### config.mk
export PLATFORM = ihp-sg13g2
export DESIGN_NAME = seg7_scan_decoder
export DESIGN_NICKNAME = d
export VERILOG_FILES = /design/src/rtl/seg7_scan_decoder.sv
export SDC_FILE = /design/constraint.sdc
export NUM_CORES = 1
export LEC_CHECK = 0
export BUFFER_PORTS_ARGS = -buffer_cell sg13g2_buf_2
export CAP_MARGIN = 0
export CORE_MARGIN = 24
export CORE_UTILIZATION = 51
export CTS_CLUSTER_DIAMETER = 200
export DETAILED_ROUTE_END_ITERATION = 8
export GPL_TIMING_DRIVEN = 0
export PLACE_DENSITY = 0.88
export SLEW_MARGIN = 20
export SYNTH_ARGS = -nofsm -noshare
export SYNTH_HDL_FRONTEND = slang
export SYNTH_SLANG_ARGS = --single-unit
### constraint.sdc
create_clock -name clk -period 2 [get_ports clk]
set_clock_uncertainty 0.15 [all_clocks]
set_input_delay 0.3 -clock clk [delete_from_list [all_inputs] [get_ports clk]]
set_output_delay 0.3 -clock clk [all_outputs]
set_load 0.05 [all_outputs]
### src/rtl/seg7_scan_decoder.sv
// Scanned 7-segment bus receiver: deglitches each (segments, strobe) pattern, decodes it to BCD
// and publishes the per-digit register bank plus a valid/ready stream of changed digits.
module seg7_scan_decoder #(
    parameter int DIGITS     = 4,
    parameter int STABLE_CYC = 4
) (
    input  logic                clk,
    input  logic                rst_n,
    input  logic [6:0]          seg_in,
    input  logic [DIGITS-1:0]   dig_sel,
    output logic [4*DIGITS-1:0] bcd_out,
    output logic [DIGITS-1:0]   digit_valid,
    output logic                err_flag,
    input  logic                err_clr,
    output logic                upd_valid,
    input  logic                upd_ready,
    output logic [2:0]          upd_idx,
    output logic [3:0]          upd_bcd,
    output logic                upd_ovf
);

    localparam int            CW           = $clog2(STABLE_CYC + 1);
    localparam logic [CW-1:0] CNT_ONE      = CW'(1);
    localparam logic [CW-1:0] CNT_DONE     = CW'(STABLE_CYC);
    localparam logic [3:0]    CODE_BLANK   = 4'hF;
    localparam logic [3:0]    CODE_INVALID = 4'hE;

    typedef enum logic [1:0] {IDLE, SETTLE, HELD} state_t;

    function automatic logic [3:0] seg_decode(input logic [6:0] seg);
        logic [3:0] code;
        case (seg)
            7'h7E:   code = 4'd0;
            7'h30:   code = 4'd1;
            7'h6D:   code = 4'd2;
            7'h79:   code = 4'd3;
            7'h33:   code = 4'd4;
            7'h5B:   code = 4'd5;
            7'h5F:   code = 4'd6;
            7'h70:   code = 4'd7;
            7'h7F:   code = 4'd8;
            7'h7B:   code = 4'd9;
            7'h00:   code = CODE_BLANK;
            default: code = CODE_INVALID;
        endcase
        return code;
    endfunction

    logic [6:0]             seg_s_q, seg_p_q;
    logic [DIGITS-1:0]      sel_s_q, sel_p_q;
    state_t                 state_q, state_d;
    logic [CW-1:0]          cnt_q, cnt_d;
    logic [DIGITS-1:0][3:0] bcd_q, bcd_d;
    logic [DIGITS-1:0]      valid_q, valid_d;
    logic                   err_q, err_d;
    logic                   upd_valid_q, upd_valid_d;
    logic [2:0]             upd_idx_q, upd_idx_d;
    logic [3:0]             upd_bcd_q, upd_bcd_d;
    logic                   ovf_q, ovf_d;

    logic                   s_onehot, s_same, capture, new_upd;
    logic [3:0]             cap_code;
    logic [2:0]             cap_idx;

    assign s_onehot = $onehot(sel_s_q);
    assign s_same   = (seg_s_q == seg_p_q) && (sel_s_q == sel_p_q);
    assign cap_code = seg_decode(seg_s_q);

    // NOTE: every variable driven in an always_comb gets a default first, so no path infers a latch.
    always_comb begin
        state_d = state_q;
        cnt_d   = cnt_q;
        capture = 1'b0;
        case (state_q)
            IDLE: begin
                if (s_onehot) begin
                    state_d = SETTLE;
                    cnt_d   = CNT_ONE;
                end else begin
                    cnt_d = '0;
                end
            end
            SETTLE: begin
                if (!s_onehot) begin
                    state_d = IDLE;
                    cnt_d   = '0;
                end else if (!s_same) begin
                    cnt_d = CNT_ONE;
                end else begin
                    cnt_d = cnt_q + CNT_ONE;
                end
            end
            HELD: begin
                if (!s_same) begin
                    state_d = s_onehot ? SETTLE : IDLE;
                    cnt_d   = s_onehot ? CNT_ONE : '0;
                end
            end
            default: begin
                state_d = IDLE;
                cnt_d   = '0;
            end
        endcase
        // Reaching the threshold captures the current sample; with STABLE_CYC=1 that is the first one.
        if (state_d == SETTLE && cnt_d == CNT_DONE) begin
            capture = 1'b1;
            state_d = HELD;
        end
    end

    always_comb begin
        cap_idx = '0;
        for (int i = 0; i < DIGITS; i++) begin
            if (sel_s_q[i]) cap_idx = 3'(i);
        end
    end

    always_comb begin
        bcd_d   = bcd_q;
        valid_d = valid_q;
        new_upd = 1'b0;
        for (int i = 0; i < DIGITS; i++) begin
            if (capture && sel_s_q[i]) begin
                bcd_d[i]   = cap_code;
                valid_d[i] = (cap_code <= 4'd9);
                new_upd    = (cap_code != bcd_q[i]);
            end
        end

        err_d = (capture && cap_code == CODE_INVALID) || (err_q && !err_clr);

        upd_valid_d = upd_valid_q;
        upd_idx_d   = upd_idx_q;
        upd_bcd_d   = upd_bcd_q;
        ovf_d       = ovf_q && !err_clr;
        if (new_upd) begin
            upd_valid_d = 1'b1;
            upd_idx_d   = cap_idx;
            upd_bcd_d   = cap_code;
            if (upd_valid_q && !upd_ready) ovf_d = 1'b1;
        end else if (upd_valid_q && upd_ready) begin
            upd_valid_d = 1'b0;
        end
    end

    // NOTE: all state uses non-blocking assignments so every register samples pre-edge values.
    always_ff @(posedge clk or negedge rst_n) begin
        if (!rst_n) begin
            seg_s_q     <= '0;
            sel_s_q     <= '0;
            seg_p_q     <= '0;
            sel_p_q     <= '0;
            state_q     <= IDLE;
            cnt_q       <= '0;
            // NOTE: the digit bank is reset (to blank) because consumers read it before any capture.
            bcd_q       <= '1;
            valid_q     <= '0;
            err_q       <= 1'b0;
            upd_valid_q <= 1'b0;
            upd_idx_q   <= '0;
            upd_bcd_q   <= '0;
            ovf_q       <= 1'b0;
        end else begin
            seg_s_q     <= seg_in;
            sel_s_q     <= dig_sel;
            seg_p_q     <= seg_s_q;
            sel_p_q     <= sel_s_q;
            state_q     <= state_d;
            cnt_q       <= cnt_d;
            bcd_q       <= bcd_d;
            valid_q     <= valid_d;
            err_q       <= err_d;
            upd_valid_q <= upd_valid_d;
            upd_idx_q   <= upd_idx_d;
            upd_bcd_q   <= upd_bcd_d;
            ovf_q       <= ovf_d;
        end
    end

    assign bcd_out     = bcd_q;
    assign digit_valid = valid_q;
    assign err_flag    = err_q;
    assign upd_valid   = upd_valid_q;
    assign upd_idx     = upd_idx_q;
    assign upd_bcd     = upd_bcd_q;
    assign upd_ovf     = ovf_q;

endmodule

### ihp-sg13g2_excerpts/config.mk
# From ihp-sg13g2/config.mk (excerpt)
# A value set with ?= is a default, which the design's own settings replace.
export DONT_USE_CELLS += \
sg13g2_lgcp_1 \
sg13g2_sighold \
sg13g2_slgcp_1 \
sg13g2_dfrbp_2
export IO_PLACER_V ?= Metal2
export IO_PLACER_H ?= Metal3
export MIN_ROUTING_LAYER    ?= Metal2
export MAX_ROUTING_LAYER    ?= Metal5
### ihp-sg13g2_excerpts/tech.lef
# From ihp-sg13g2/lef/sg13g2_tech.lef (excerpt)
LAYER Metal1
  TYPE ROUTING ;
  DIRECTION HORIZONTAL ;
  PITCH 0.42 ;
  WIDTH 0.16 ;
END Metal1
LAYER Metal2
  TYPE ROUTING ;
  DIRECTION VERTICAL ;
  PITCH 0.48 ;
  WIDTH 0.20 ;
END Metal2
LAYER Metal3
  TYPE ROUTING ;
  DIRECTION HORIZONTAL ;
  PITCH 0.42 ;
  WIDTH 0.20 ;
END Metal3
LAYER Metal4
  TYPE ROUTING ;
  DIRECTION VERTICAL ;
  PITCH 0.48 ;
  WIDTH 0.20 ;
END Metal4
LAYER Metal5
  TYPE ROUTING ;
  DIRECTION HORIZONTAL ;
  PITCH 0.42 ;
  WIDTH 0.20 ;
END Metal5
# From ihp-sg13g2/lef/sg13g2_stdcell.lef (excerpt)
SITE CoreSite
  CLASS CORE ;
  SIZE 0.48 BY 3.78 ;
END CoreSite
### ihp-sg13g2_excerpts/setRC.tcl
# From ihp-sg13g2/setRC.tcl (excerpt)
# kohm/um and pF/um, for estimates until the routed wires are extracted.
set_layer_rc -layer Metal2 -resistance 2.53519E-03 -capacitance 1.69121E-04
set_layer_rc -layer Metal3 -resistance 1.54329E-03 -capacitance 1.82832E-04
set_layer_rc -layer Metal4 -resistance 6.31424E-04 -capacitance 1.66454E-04
set_layer_rc -layer Metal5 -resistance 6.84051E-04 -capacitance 8.57431E-05
set_wire_rc -signal -resistance 2.07259E-03 -capacitance 1.73072E-04
set_wire_rc -clock -resistance 2.48603E-03 -capacitance 1.44812E-04
### ihp-sg13g2_excerpts/cells.lib
/* Excerpt of the cell library that the flow read, with its values unchanged. Cells: for some kinds
   of gate, the type with the most total area after synthesis (run 1). Some cells of the worst setup
   path after layout (run 1) are included. Delay tables are given for some arcs of that path.
   Everything else is left out. */
/* ihp-sg13g2/lib/sg13g2_stdcell_typ_1p20V_25C.lib */
library (sg13g2_stdcell_typ_1p20V_25C) {
  delay_model : table_lookup;
  capacitive_load_unit (1,pf);
  leakage_power_unit : "1pW";
  time_unit : "1ns";
  voltage_unit : "1V";
  nom_temperature : 25;
  nom_voltage : 1.2;
  operating_conditions (sg13g2_stdcell_typ_1p20V_25C) {
    process : 1;
    temperature : 25;
    voltage : 1.2;
  }
  lu_table_template (TIMING_DELAY_7x7ds1) {
    variable_1 : input_net_transition;
    variable_2 : total_output_net_capacitance;
  }
  cell (sg13g2_buf_4) {
    area : 14.5152;
    pin (X) {
      direction : "output";
      function : "A";
      max_capacitance : 1.2;
      timing () {
        related_pin : "A";
        timing_sense : positive_unate;
        timing_type : combinational;
        cell_fall (TIMING_DELAY_7x7ds1) {
          index_1 ("0.0186, 0.0966, 0.174, 0.3294, 0.6408, 1.263, 2.5074");
          index_2 ("0.001, 0.0936, 0.156, 0.2592, 0.432, 0.72, 1.2");
          values ( \
            "0.0624446, 0.126646, 0.162059, 0.219971, 0.3164, 0.47678, 0.744084", \
            "0.0998451, 0.165055, 0.200625, 0.258456, 0.354944, 0.515315, 0.782426", \
            "0.124525, 0.191821, 0.227359, 0.285247, 0.381483, 0.541902, 0.809068", \
            "0.159644, 0.231784, 0.267445, 0.325087, 0.421314, 0.581694, 0.848629", \
            "0.206049, 0.287523, 0.324136, 0.381138, 0.476863, 0.636349, 0.903047", \
            "0.260422, 0.356317, 0.393672, 0.451581, 0.546171, 0.704788, 0.970741", \
            "0.316414, 0.433542, 0.476436, 0.536923, 0.632485, 0.792146, 1.05667" \
          );
        }
      }
    }
    pin (A) {
      direction : "input";
      capacitance : 0.00370215;
      rise_capacitance : 0.0038592;
      fall_capacitance : 0.00354511;
    }
  }
  cell (sg13g2_dfrbpq_1) {
    area : 48.9888;
    cell_leakage_power : 510.516;
    pin (Q) {
      direction : "output";
      function : "IQ";
      max_capacitance : 0.3;
    }
    pin (CLK) {
      direction : "input";
      capacitance : 0.00276968;
      rise_capacitance : 0.00296935;
      fall_capacitance : 0.00253673;
    }
    pin (D) {
      direction : "input";
      capacitance : 0.00141962;
      rise_capacitance : 0.00140953;
      fall_capacitance : 0.00142972;
    }
    pin (RESET_B) {
      direction : "input";
      capacitance : 0.00508666;
      rise_capacitance : 0.00509659;
      fall_capacitance : 0.00507838;
    }
    ff (IQ,IQN) {
      clear : "RESET_B'";
      clocked_on : "CLK";
      next_state : "D";
    }
  }
  cell (sg13g2_o21ai_1) {
    area : 9.072;
    cell_leakage_power : 126.64;
    pin (Y) {
      direction : "output";
      function : "!((A1+A2)*B1)";
      max_capacitance : 0.3;
      timing () {
        related_pin : "A1";
        timing_sense : negative_unate;
        timing_type : combinational;
        cell_rise (TIMING_DELAY_7x7ds1) {
          index_1 ("0.0186, 0.0966, 0.174, 0.3294, 0.6408, 1.263, 2.5074");
          index_2 ("0.001, 0.0234, 0.039, 0.0648, 0.108, 0.18, 0.3");
          values ( \
            "0.0668415, 0.223627, 0.330984, 0.508018, 0.804765, 1.29807, 2.12143", \
            "0.0953483, 0.256032, 0.363672, 0.540956, 0.837477, 1.33134, 2.15476", \
            "0.113884, 0.283765, 0.391799, 0.569293, 0.86581, 1.36012, 2.18272", \
            "0.14018, 0.334521, 0.447091, 0.626565, 0.923634, 1.41808, 2.24234", \
            "0.177062, 0.419033, 0.545726, 0.737104, 1.04045, 1.5361, 2.35958", \
            "0.230108, 0.545586, 0.69841, 0.92049, 1.25197, 1.76604, 2.59242", \
            "0.311662, 0.729801, 0.929623, 1.20332, 1.59581, 2.17108, 3.04503" \
          );
        }
      }
    }
    pin (A1) {
      direction : "input";
      capacitance : 0.00337155;
      rise_capacitance : 0.00346418;
      fall_capacitance : 0.00327892;
    }
    pin (A2) {
      direction : "input";
      capacitance : 0.0033406;
      rise_capacitance : 0.00352754;
      fall_capacitance : 0.00315366;
    }
    pin (B1) {
      direction : "input";
      capacitance : 0.00320963;
      rise_capacitance : 0.00329962;
      fall_capacitance : 0.00311964;
    }
  }
  cell (sg13g2_xnor2_1) {
    area : 14.5152;
    cell_leakage_power : 194.767;
    pin (Y) {
      direction : "output";
      function : "!(A^B)";
      max_capacitance : 0.3;
    }
    pin (A) {
      direction : "input";
      capacitance : 0.00562179;
      rise_capacitance : 0.00565498;
      fall_capacitance : 0.0055886;
    }
    pin (B) {
      direction : "input";
      capacitance : 0.00508831;
      rise_capacitance : 0.00510961;
      fall_capacitance : 0.00506701;
    }
  }
}
The excerpt's cells in the synthesized netlist (run 1)
Instances and area: dfrbpq_1 (count 56, total area 2743.4 um2); xnor2_1 (count 18, total area 261.3 um2); o21ai_1 (count 21, total area 190.5 um2); buf_4 (count 4, total area 58.1 um2); other types (25) (count 152, total area 1529.4 um2); all cells (count 251, total area 4782.6 um2).

Worst setup path after layout (run 1), arc by arc
With extracted wires. A load is pins plus wire; the timer also models wire resistance, so a delay can differ from the table's value at that load.

Kind: reg-to-reg. Clock arrival at the launching flip-flop: 0.2375 ns.

Arc by arc: dfrbpq_1 (arc CLK to Q, edge in and out rise to rise, input wire delay 0.0000 ns, input slew 0.0480 ns, load 0.0087 pF, cell delay 0.1930 ns); buf_4 (arc A to X, edge in and out rise to rise, input wire delay 0.0000 ns, input slew 0.0452 ns, load 0.0413 pF, cell delay 0.1179 ns); xor2_1 (arc A to X, edge in and out rise to rise, input wire delay 0.0005 ns, input slew 0.0565 ns, load 0.0058 pF, cell delay 0.1181 ns); o21ai_1 (arc A2 to Y, edge in and out rise to fall, input wire delay 0.0001 ns, input slew 0.0757 ns, load 0.0047 pF, cell delay 0.0734 ns); o21ai_1 (arc A1 to Y, edge in and out fall to rise, input wire delay 0.0000 ns, input slew 0.0585 ns, load 0.0170 pF, cell delay 0.1945 ns); nand2_2 (arc A to Y, edge in and out rise to fall, input wire delay 0.0003 ns, input slew 0.1989 ns, load 0.0121 pF, cell delay 0.0996 ns); nor4_2 (arc B to Y, edge in and out fall to rise, input wire delay 0.0001 ns, input slew 0.0737 ns, load 0.0113 pF, cell delay 0.1863 ns); buf_4 (arc A to X, edge in and out rise to rise, input wire delay 0.0002 ns, input slew 0.1610 ns, load 0.0231 pF, cell delay 0.1559 ns); nand2_2 (arc B to Y, edge in and out rise to fall, input wire delay 0.0001 ns, input slew 0.0448 ns, load 0.0251 pF, cell delay 0.0960 ns); buf_4 (arc A to X, edge in and out fall to fall, input wire delay 0.0005 ns, input slew 0.1023 ns, load 0.0382 pF, cell delay 0.1277 ns); nand2b_1 (arc A_N to Y, edge in and out fall to fall, input wire delay 0.0006 ns, input slew 0.0445 ns, load 0.0058 pF, cell delay 0.0941 ns); nand3_1 (arc B to Y, edge in and out fall to rise, input wire delay 0.0001 ns, input slew 0.0491 ns, load 0.0095 pF, cell delay 0.0668 ns); buf_8 (arc A to X, edge in and out rise to rise, input wire delay 0.0001 ns, input slew 0.0597 ns, load 0.0567 pF, cell delay 0.0972 ns); mux2_1 (arc S to X, edge in and out rise to fall, input wire delay 0.0014 ns, input slew 0.0415 ns, load 0.0042 pF, cell delay 0.1578 ns).

Arrival time: 2.0199 ns. Data required time: 1.9698 ns. Slack: -0.0501 ns.

==> results of run 1 <==
-- synthesized netlist by cell type, types with 3 or more instances --
library cell	count
sg13g2_o21ai_1	21
sg13g2_buf_4	4
sg13g2_dfrbpq_1	56
sg13g2_and3_1	5
sg13g2_xor2_1	13
sg13g2_nand4_1	4
sg13g2_a21oi_1	7
sg13g2_nand2b_1	5
sg13g2_or2_1	4
sg13g2_xnor2_1	18
sg13g2_nor2_1	11
sg13g2_a22oi_1	5
sg13g2_nand3_1	3
sg13g2_inv_1	23
sg13g2_nand2_1	22
sg13g2_mux2_1	10
sg13g2_and2_1	8
sg13g2_buf_1	4
sg13g2_a21o_1	3
sg13g2_nor2b_1	4
sg13g2_nor3_1	4
sg13g2_a221oi_1	5
-- power by group through the flow --
stage / clock network, mW / logic, mW / registers [mW]
final: 0.390 / 0.130 / 1.54
after global routing: 0.436 / 0.142 / 1.54
after CTS: 0.398 / 0.124 / 1.53
after detailed placement: 0 / 0.0993 / 1.55
after global placement: 0 / 0.0900 / 1.55
after floorplan: 0 / 0.0598 / 1.55
-- layer usage --
| metal | share of wire | wire, um | vias up |
|---|---|---|---|
| Metal3 | 0.41 | 3680 | 60 |
| Metal4 | 0.033 | 299 | 0 |
| Metal1 | - | - | 1096 |
| Metal2 | 0.56 | 5060 | 923 |
| Metal5 | 0 | 0 | - |
-- layout make-up --
| cell class | instances | area (um^2) | share of cell area |
|---|---|---|---|
| tie cells | 1 | 7.26 | 0.00122 |
| plain buffers | 8 | 107 | 0.0181 |
| multi-input cells | 160 | 1790 | 0.303 |
| clock buffers | 9 | 131 | 0.0220 |
| repair buffers | 98 | 1010 | 0.170 |
| flip-flops and latches | 56 | 2750 | 0.464 |
| inverters | 23 | 125 | 0.0211 |
-- cell families (layout without fill, tap and decap cells) --
logic type,Yosys count,in the layout
simple gates,78,78
flops,56,56
compound gates,41,41
buf+inv,34,138
xor+xnor,31,31
mux,10,10
other cells,1,1
-- sequential cells by signal, indices dropped and copies added (netlist names) --
| signal | flops |
|---|---|
| bcd_out | 16 |
| seg_p_q | 7 |
| seg_s_q | 7 |
| digit_valid | 4 |
| sel_p_q | 4 |
| sel_s_q | 4 |
| upd_bcd | 4 |
| cnt_q | 3 |
| state_q | 2 |
| upd_idx | 2 |
| err_flag | 1 |
| upd_ovf | 1 |
| upd_valid | 1 |
-- worst max-delay path by stage --
stage,to,depth (start not counted),from
6_report,upd_bcd[0],13,sel_s_q[3]
5_1_grt,upd_bcd[1],13,sel_s_q[3]
4_1_cts,upd_bcd[1],13,sel_s_q[3]
3_5_place_dp,upd_bcd[2],13,seg_s_q[1]
3_3_place_gp,upd_bcd[1],10,seg_s_q[2]
2_1_floorplan,upd_bcd[0],10,seg_s_q[2]
-- timing repair --
item	CTS	global route
resized for setup	29	7
setup buffers	22	4
endpoints found under the hold margin	11	0
pin swaps	13	17
setup endpoints to repair	26	13
hold buffers	11	0
-- stage by stage --
stage | hold WS [ns] | setup TNS, ns | power [mW]
after floorplan | 0.0422 | 0 | 1.61
after global placement | 0.0445 | -2.01 | 1.64
after detailed placement | 0.0498 | -4.93 | 1.65
after CTS | 0.0515 | 0 | 2.06
after global routing | 0.0369 | -1.05 | 2.11
final | 0.0518 | -0.208 | 2.06
==> impl_metrics.ini, run 1 <==
[run_status]
status = finished with violations
failed_checks = setup timing

[timing]
finalHoldViolations = 0
finalCriticalPeriod_ns = 2.05
number_of_max_fanout_violations_in_the_final_report = 0
min_period_over_period = 1.03
max_clock_freq_ghz = 0.488
worst_slew_margin_rel = 0.906
worst_slew_pin_slew_ns = 0.235
final.setup.worst_slack_ns = -0.0501
rsz_0062_raised_after_global_routing = true
count_of_endpoints_failing_setup_in_the_final_report = 5
maxSlewViolCount = 0

[yosys]
yosys_warnings = 1
post_synth_mux_area_share = 0.0379
synthCells = 251
synth_top_area_cell = sg13g2_dfrbpq_1
main_combinational_cell_family_by_area_after_synthesis = simple AND/OR/NAND/NOR gates
combined_area_of_all_synthesized_cells_mm2 = 0.00478
synthXorXnorAreaFrac = 0.0941
postSynthAreaPerCell_um2 = 19.1
synth.top_cell.area_share = 0.574
yosys-top-cells-area = sg13g2_dfrbpq_1, sg13g2_xnor2_1, sg13g2_o21ai_1
yosysUniqueCellTypes = 29
post_synth_and_or_nand_nor_area_fraction = 0.149
synth_ff_type = sg13g2_dfrbpq_1
compound_gate_portion_of_the_synthesized_area = 0.0876
synth_nets = 266
ys_seq_area_frac = 0.574
postSynthRegisterBits = 56

[drt]
via_count = 2079
drt_drc_violations_left = 0
postRouteAntennaNets = 0
wire_per_inst_um = 25.5
totalWireLength_um = 9040
detail_route.first_pass.iterations = 4
via_cell_ratio = 5.86
drtIter0Drc = 135

[cts]
tritoncts = built
htree_num_levels = 3
clock_path_buffers = 2
insertion_delay_to_the_later_sink_of_the_worst_skew_pair_ns = 0.24
clk_root_buffer_cell = sg13g2_buf_4
cts_buffers = 9
cts.reportedPaths.clkPinSlew_ns = 0.05
cts_sinks = 56

[floorplan]
top_level_ports = 45
dieHeight_um = 145
die_area_mm2 = 0.0210
tapCellCount = 0
core_mm2 = 0.00875
floorplan.initialDensity = 0.546
fp.dieW_um = 145
number_of_standard_cell_rows_in_the_floorplan = 24

[placed_design]
placed_area_mm2 = 0.00530
hpwl_um = 6460
port_buffers = 43
dp_worst_setup_slack_ns = -0.449
last_weighted_congestion_value_of_the_routability_driven_placer = 0.497
dp.cells = 312

[power]
clock_power_share = 0.190
power_switching_share = 0.147
vdd_drop_max_uv = 2730
cellPowerDensity_mw_per_mm2 = 347
cellLeakagePower_nw = 217
p_sw_uw = 302
share_comb_of_total_power = 0.063
intPower_mw = 1.75
pwr-share-seq = 0.747

[worst_setup_path]
cp_num_buf_inv = 4
worst_path_most_repeated_cell = sg13g2_buf_4
r2r_setup_slack_ns = -0.05
regToRegEndpoint = upd_bcd[0]
highest_fanout_seen_on_the_critical_path = 8
path_delay_family = simple AND/OR/NAND/NOR gates
worst_path_largest_cell_delay_ns = 0.19
crit_chain = buf_4 > xor2_1 > o21ai_1 > o21ai_1 > nand2_2 > nor4_2 > buf_4 > nand2_2 > buf_4 > nand2b_1 > nand3_1 > buf_8 > mux2_1
critPathRequiredTime_ns = 1.97
critical_path.startpoint_type = register
launching_point_of_the_worst_reg2reg_path = sel_s_q[3]
crit_path_end_kind = register
crit_slowest_cell = sg13g2_dfrbpq_1
rr_worst_depth = 13
crit_arrival_ns = 2.02
setup.worst_path.class = register to register

[global_routing]
gr-usage-metal4 = 0.00300
globalRoutemetal2Util = 0.157
global_route.peak_usage_layer = Metal2
initial_antenna_violation_count = 0
grt_pass1_wl_um = 14000
global_route.overflow_total = 0
first_global_vias = 2136
overall_global_routing_usage = 0.0594
use_metal3 = 0.0862
grt_start_max_net_pins = 9

[min_path]
holdCritStartpoint = seg_s_q[5]
holdPathEnd = seg_p_q[5]
hold_path_depth = 0
holdCritPathClass = register to register

[final_layout]
insertedDiodeCount = 0
nNetsFinal = 372
layout.cells.most_common_list = sg13g2_dfrbpq_1, sg13g2_buf_2, sg13g2_buf_1
share_of_cells_above_drive_strength_1 = 0.234
postLayoutCellArea_mm2 = 0.00593
fill_cells = 399
postLayoutCoreUtil = 0.677
layout_commonest_cell = sg13g2_dfrbpq_1
finalNonFillerCells = 355
synthToLayoutAreaGrowth_pct = 23.9

[job]
drv_cap = 0
(Power assumes the default switching activity.)
==> inputs of run 2 (changes only) <==
--- a/config.mk
+++ b/config.mk
@@ -13,6 +13,7 @@
 export DETAILED_ROUTE_END_ITERATION = 8
 export GPL_TIMING_DRIVEN = 0
 export PLACE_DENSITY = 0.88
+export REMOVE_ABC_BUFFERS = 1
 export SLEW_MARGIN = 20
 export SYNTH_ARGS = -nofsm -noshare
 export SYNTH_HDL_FRONTEND = slang
==> run 2 against run 1 <==
Net effect:
- the flow still finishes with violations (setup timing)
- worst hold slack worse by 0.0033 ns
- final area is 1.3% lower
- largest power group unchanged
- utilization is 0.87 points lower
- via count is 2.0% lower
- total power is 0.22% lower
- largest cell class unchanged
- global-route usage is 0.17 points lower
==> impl_metrics.ini, run 2 (synthesis results as in run 1) <==
[run_status]
status = finished with violations
failed_checks = setup timing

[timing]
finalHoldViolations = 0
min_period_over_period = 1.02
maxSlewViolCount = 0
number_of_max_fanout_violations_in_the_final_report = 0
worst_slew_margin_rel = 0.907
count_of_endpoints_failing_setup_in_the_final_report = 5
finalCriticalPeriod_ns = 2.04
final.setup.worst_slack_ns = -0.0356
rsz_0062_raised_after_global_routing = true
worst_slew_pin_slew_ns = 0.233
max_clock_freq_ghz = 0.491

[placed_design]
hpwl_um = 6520
port_buffers = 43
last_weighted_congestion_value_of_the_routability_driven_placer = 0.520
dp.cells = 302
dp_worst_setup_slack_ns = -0.586

[power]
cellPowerDensity_mw_per_mm2 = 351
pwr-share-seq = 0.750
power_switching_share = 0.147
clock_power_share = 0.191
fin_total_pwr_mw = 2.05
vdd_drop_max_uv = 2330
intPower_mw = 1.75
share_comb_of_total_power = 0.059
cellLeakagePower_nw = 222
p_sw_uw = 301

[worst_setup_path]
worst_path_largest_cell_delay_ns = 0.23
critPathRequiredTime_ns = 1.97
critical_path.startpoint_type = register
crit_path_end_kind = register
crit_slowest_cell = sg13g2_dfrbpq_2
crit_chain = and2_2 > and3_1 > a22oi_1 > a221oi_1 > buf_2 > buf_1 > xnor2_1 > nand4_1 > nand2b_1 > nand3_1 > buf_4 > mux2_1
highest_fanout_seen_on_the_critical_path = 7
setup.worst_path.class = register to register
crit_arrival_ns = 2.01

[cts]
htree_num_levels = 3
clock_path_buffers = 2
insertion_delay_to_the_later_sink_of_the_worst_skew_pair_ns = 0.25
tritoncts = built
cts.reportedPaths.clkPinSlew_ns = 0.05
cts_buffers = 9
clk_root_buffer_cell = sg13g2_buf_4
cts_sinks = 56

[global_routing]
global_route.overflow_total = 0
first_global_vias = 2054
initial_antenna_violation_count = 0
grt_pass1_wl_um = 13800
overall_global_routing_usage = 0.0577
grt_start_max_net_pins = 9

[drt]
detailroute.wirelength.metal3_um = 3820
drt_drc_violations_left = 0
detailroute.wirelength.metal4_um = 202
totalWireLength_um = 9000
drtIter0Drc = 204
detail_route.first_pass.iterations = 4
postRouteAntennaNets = 0
via_count = 2037
routedLengthmetal2_um = 4970
wire_per_inst_um = 25.4
via_cell_ratio = 5.74

[floorplan]
tapCellCount = 0
core_mm2 = 0.00875
top_level_ports = 45
fp.dieW_um = 145
number_of_standard_cell_rows_in_the_floorplan = 24
floorplan.initialDensity = 0.546
die_area_mm2 = 0.0210
dieHeight_um = 145

[final_layout]
max_ffs_per_register = 16
postLayoutCoreUtil = 0.669
layout.cells.most_common_list = sg13g2_buf_2, sg13g2_dfrbpq_1, sg13g2_buf_1
insertedDiodeCount = 0
share_of_cells_above_drive_strength_1 = 0.237
fill_cells = 402
finalNonFillerCells = 355
synthToLayoutAreaGrowth_pct = 22.3
layout_commonest_cell = sg13g2_buf_2
nNetsFinal = 372

[job]
drv_cap = 0

[min_path]
holdCritPathClass = primary input to register
-- run 2: changes by cell type in the layout (fill, tap and decap cells not counted), moves of 2 or more --
| cell | previous run | this run |
|---|---|---|
| sg13g2_dfrbpq_1 | 51 | 48 |
| sg13g2_dfrbpq_2 | 5 | 8 |
| sg13g2_buf_8 | 5 | 3 |
| sg13g2_buf_2 | 47 | 50 |
-- run 2: what timing repair did --
| action | CTS | global route |
|---|---|---|
| hold buffers | 11 | 0 |
| endpoints found under the hold margin | 11 | 0 |
| gates resized for setup | 16 | 13 |
| pin swaps | 7 | 13 |
| endpoints found under the setup margin | 8 | 8 |
| setup buffers | 12 | 21 |
-- run 2: critical path, delay by kind of cell, from the launching register on --
| family | cells | cell delay (ns) |
|---|---|---|
| DFF | 1 | 0.23 |
| xor gates and xnor gates | 1 | 0.09 |
| muxes | 1 | 0.13 |
| buffers and inverters | 3 | 0.36 |
| and+or+nand+nor | 5 | 0.61 |
| AOI/OAI and AO/OA | 2 | 0.33 |
-- run 2: per-layer routing --
layer | part of all wire | vias to the layer above | GRT usage
Metal2 | 0.55 | 914 | 0.150
Metal4 | 0.022 | 2 | 0
Metal5 | 0.0016 | - | 0
Metal3 | 0.42 | 34 | 0.0883
Metal1 | - | 1087 | -
-- run 2: final cells by class --
type                       instances  area (um^2)  area share
clock buffer                       9          131      0.0223
timing repair buffer             106         1050       0.180
sequential                        56         2760       0.471
multi-input combinational        160         1780       0.304
tie                                1         7.26     0.00124
inverter                          23          125      0.0214
-- run 2: path summary, 6_finish.rpt --
path / to / cells after the start / startpoint / slack, ns
max in group asynchronous: bcd_out[3] / 4 / rst_n / 0.91
worst max-delay path: upd_bcd[1] / 12 / seg_s_q[3] / -0.04
worst min-delay path: err_flag / 2 / err_clr / 0.05
min in group asynchronous: state_q[0] / 3 / rst_n / 0.45
worst min register to register: seg_p_q[3] / 0 / seg_s_q[3] / 0.12
worst max register to register: upd_bcd[1] / 12 / seg_s_q[3] / -0.04
-- run 2: power by group through the flow --
stage / Combinational, mW / Clock [mW] / Sequential, mW
floorplan: 0.0449 / 0 / 1.55
global placement: 0.0722 / 0 / 1.56
detailed placement: 0.0878 / 0 / 1.55
CTS: 0.107 / 0.398 / 1.54
global route: 0.133 / 0.442 / 1.54
finish: 0.122 / 0.392 / 1.54
-- run 2: stage by stage --
stage | hold WS (ns) | setup TNS (ns) | cell area [um^2]
2_1_floorplan | 0.0901 | -0.337 | 4640
3_3_place_gp | 0.113 | -3.18 | 5030
3_5_place_dp | 0.130 | -4.50 | 5170
4_1_cts | 0.0457 | 0 | 5630
5_1_grt | 0.0244 | -0.785 | 5850
6_report | 0.0486 | -0.144 | 5850
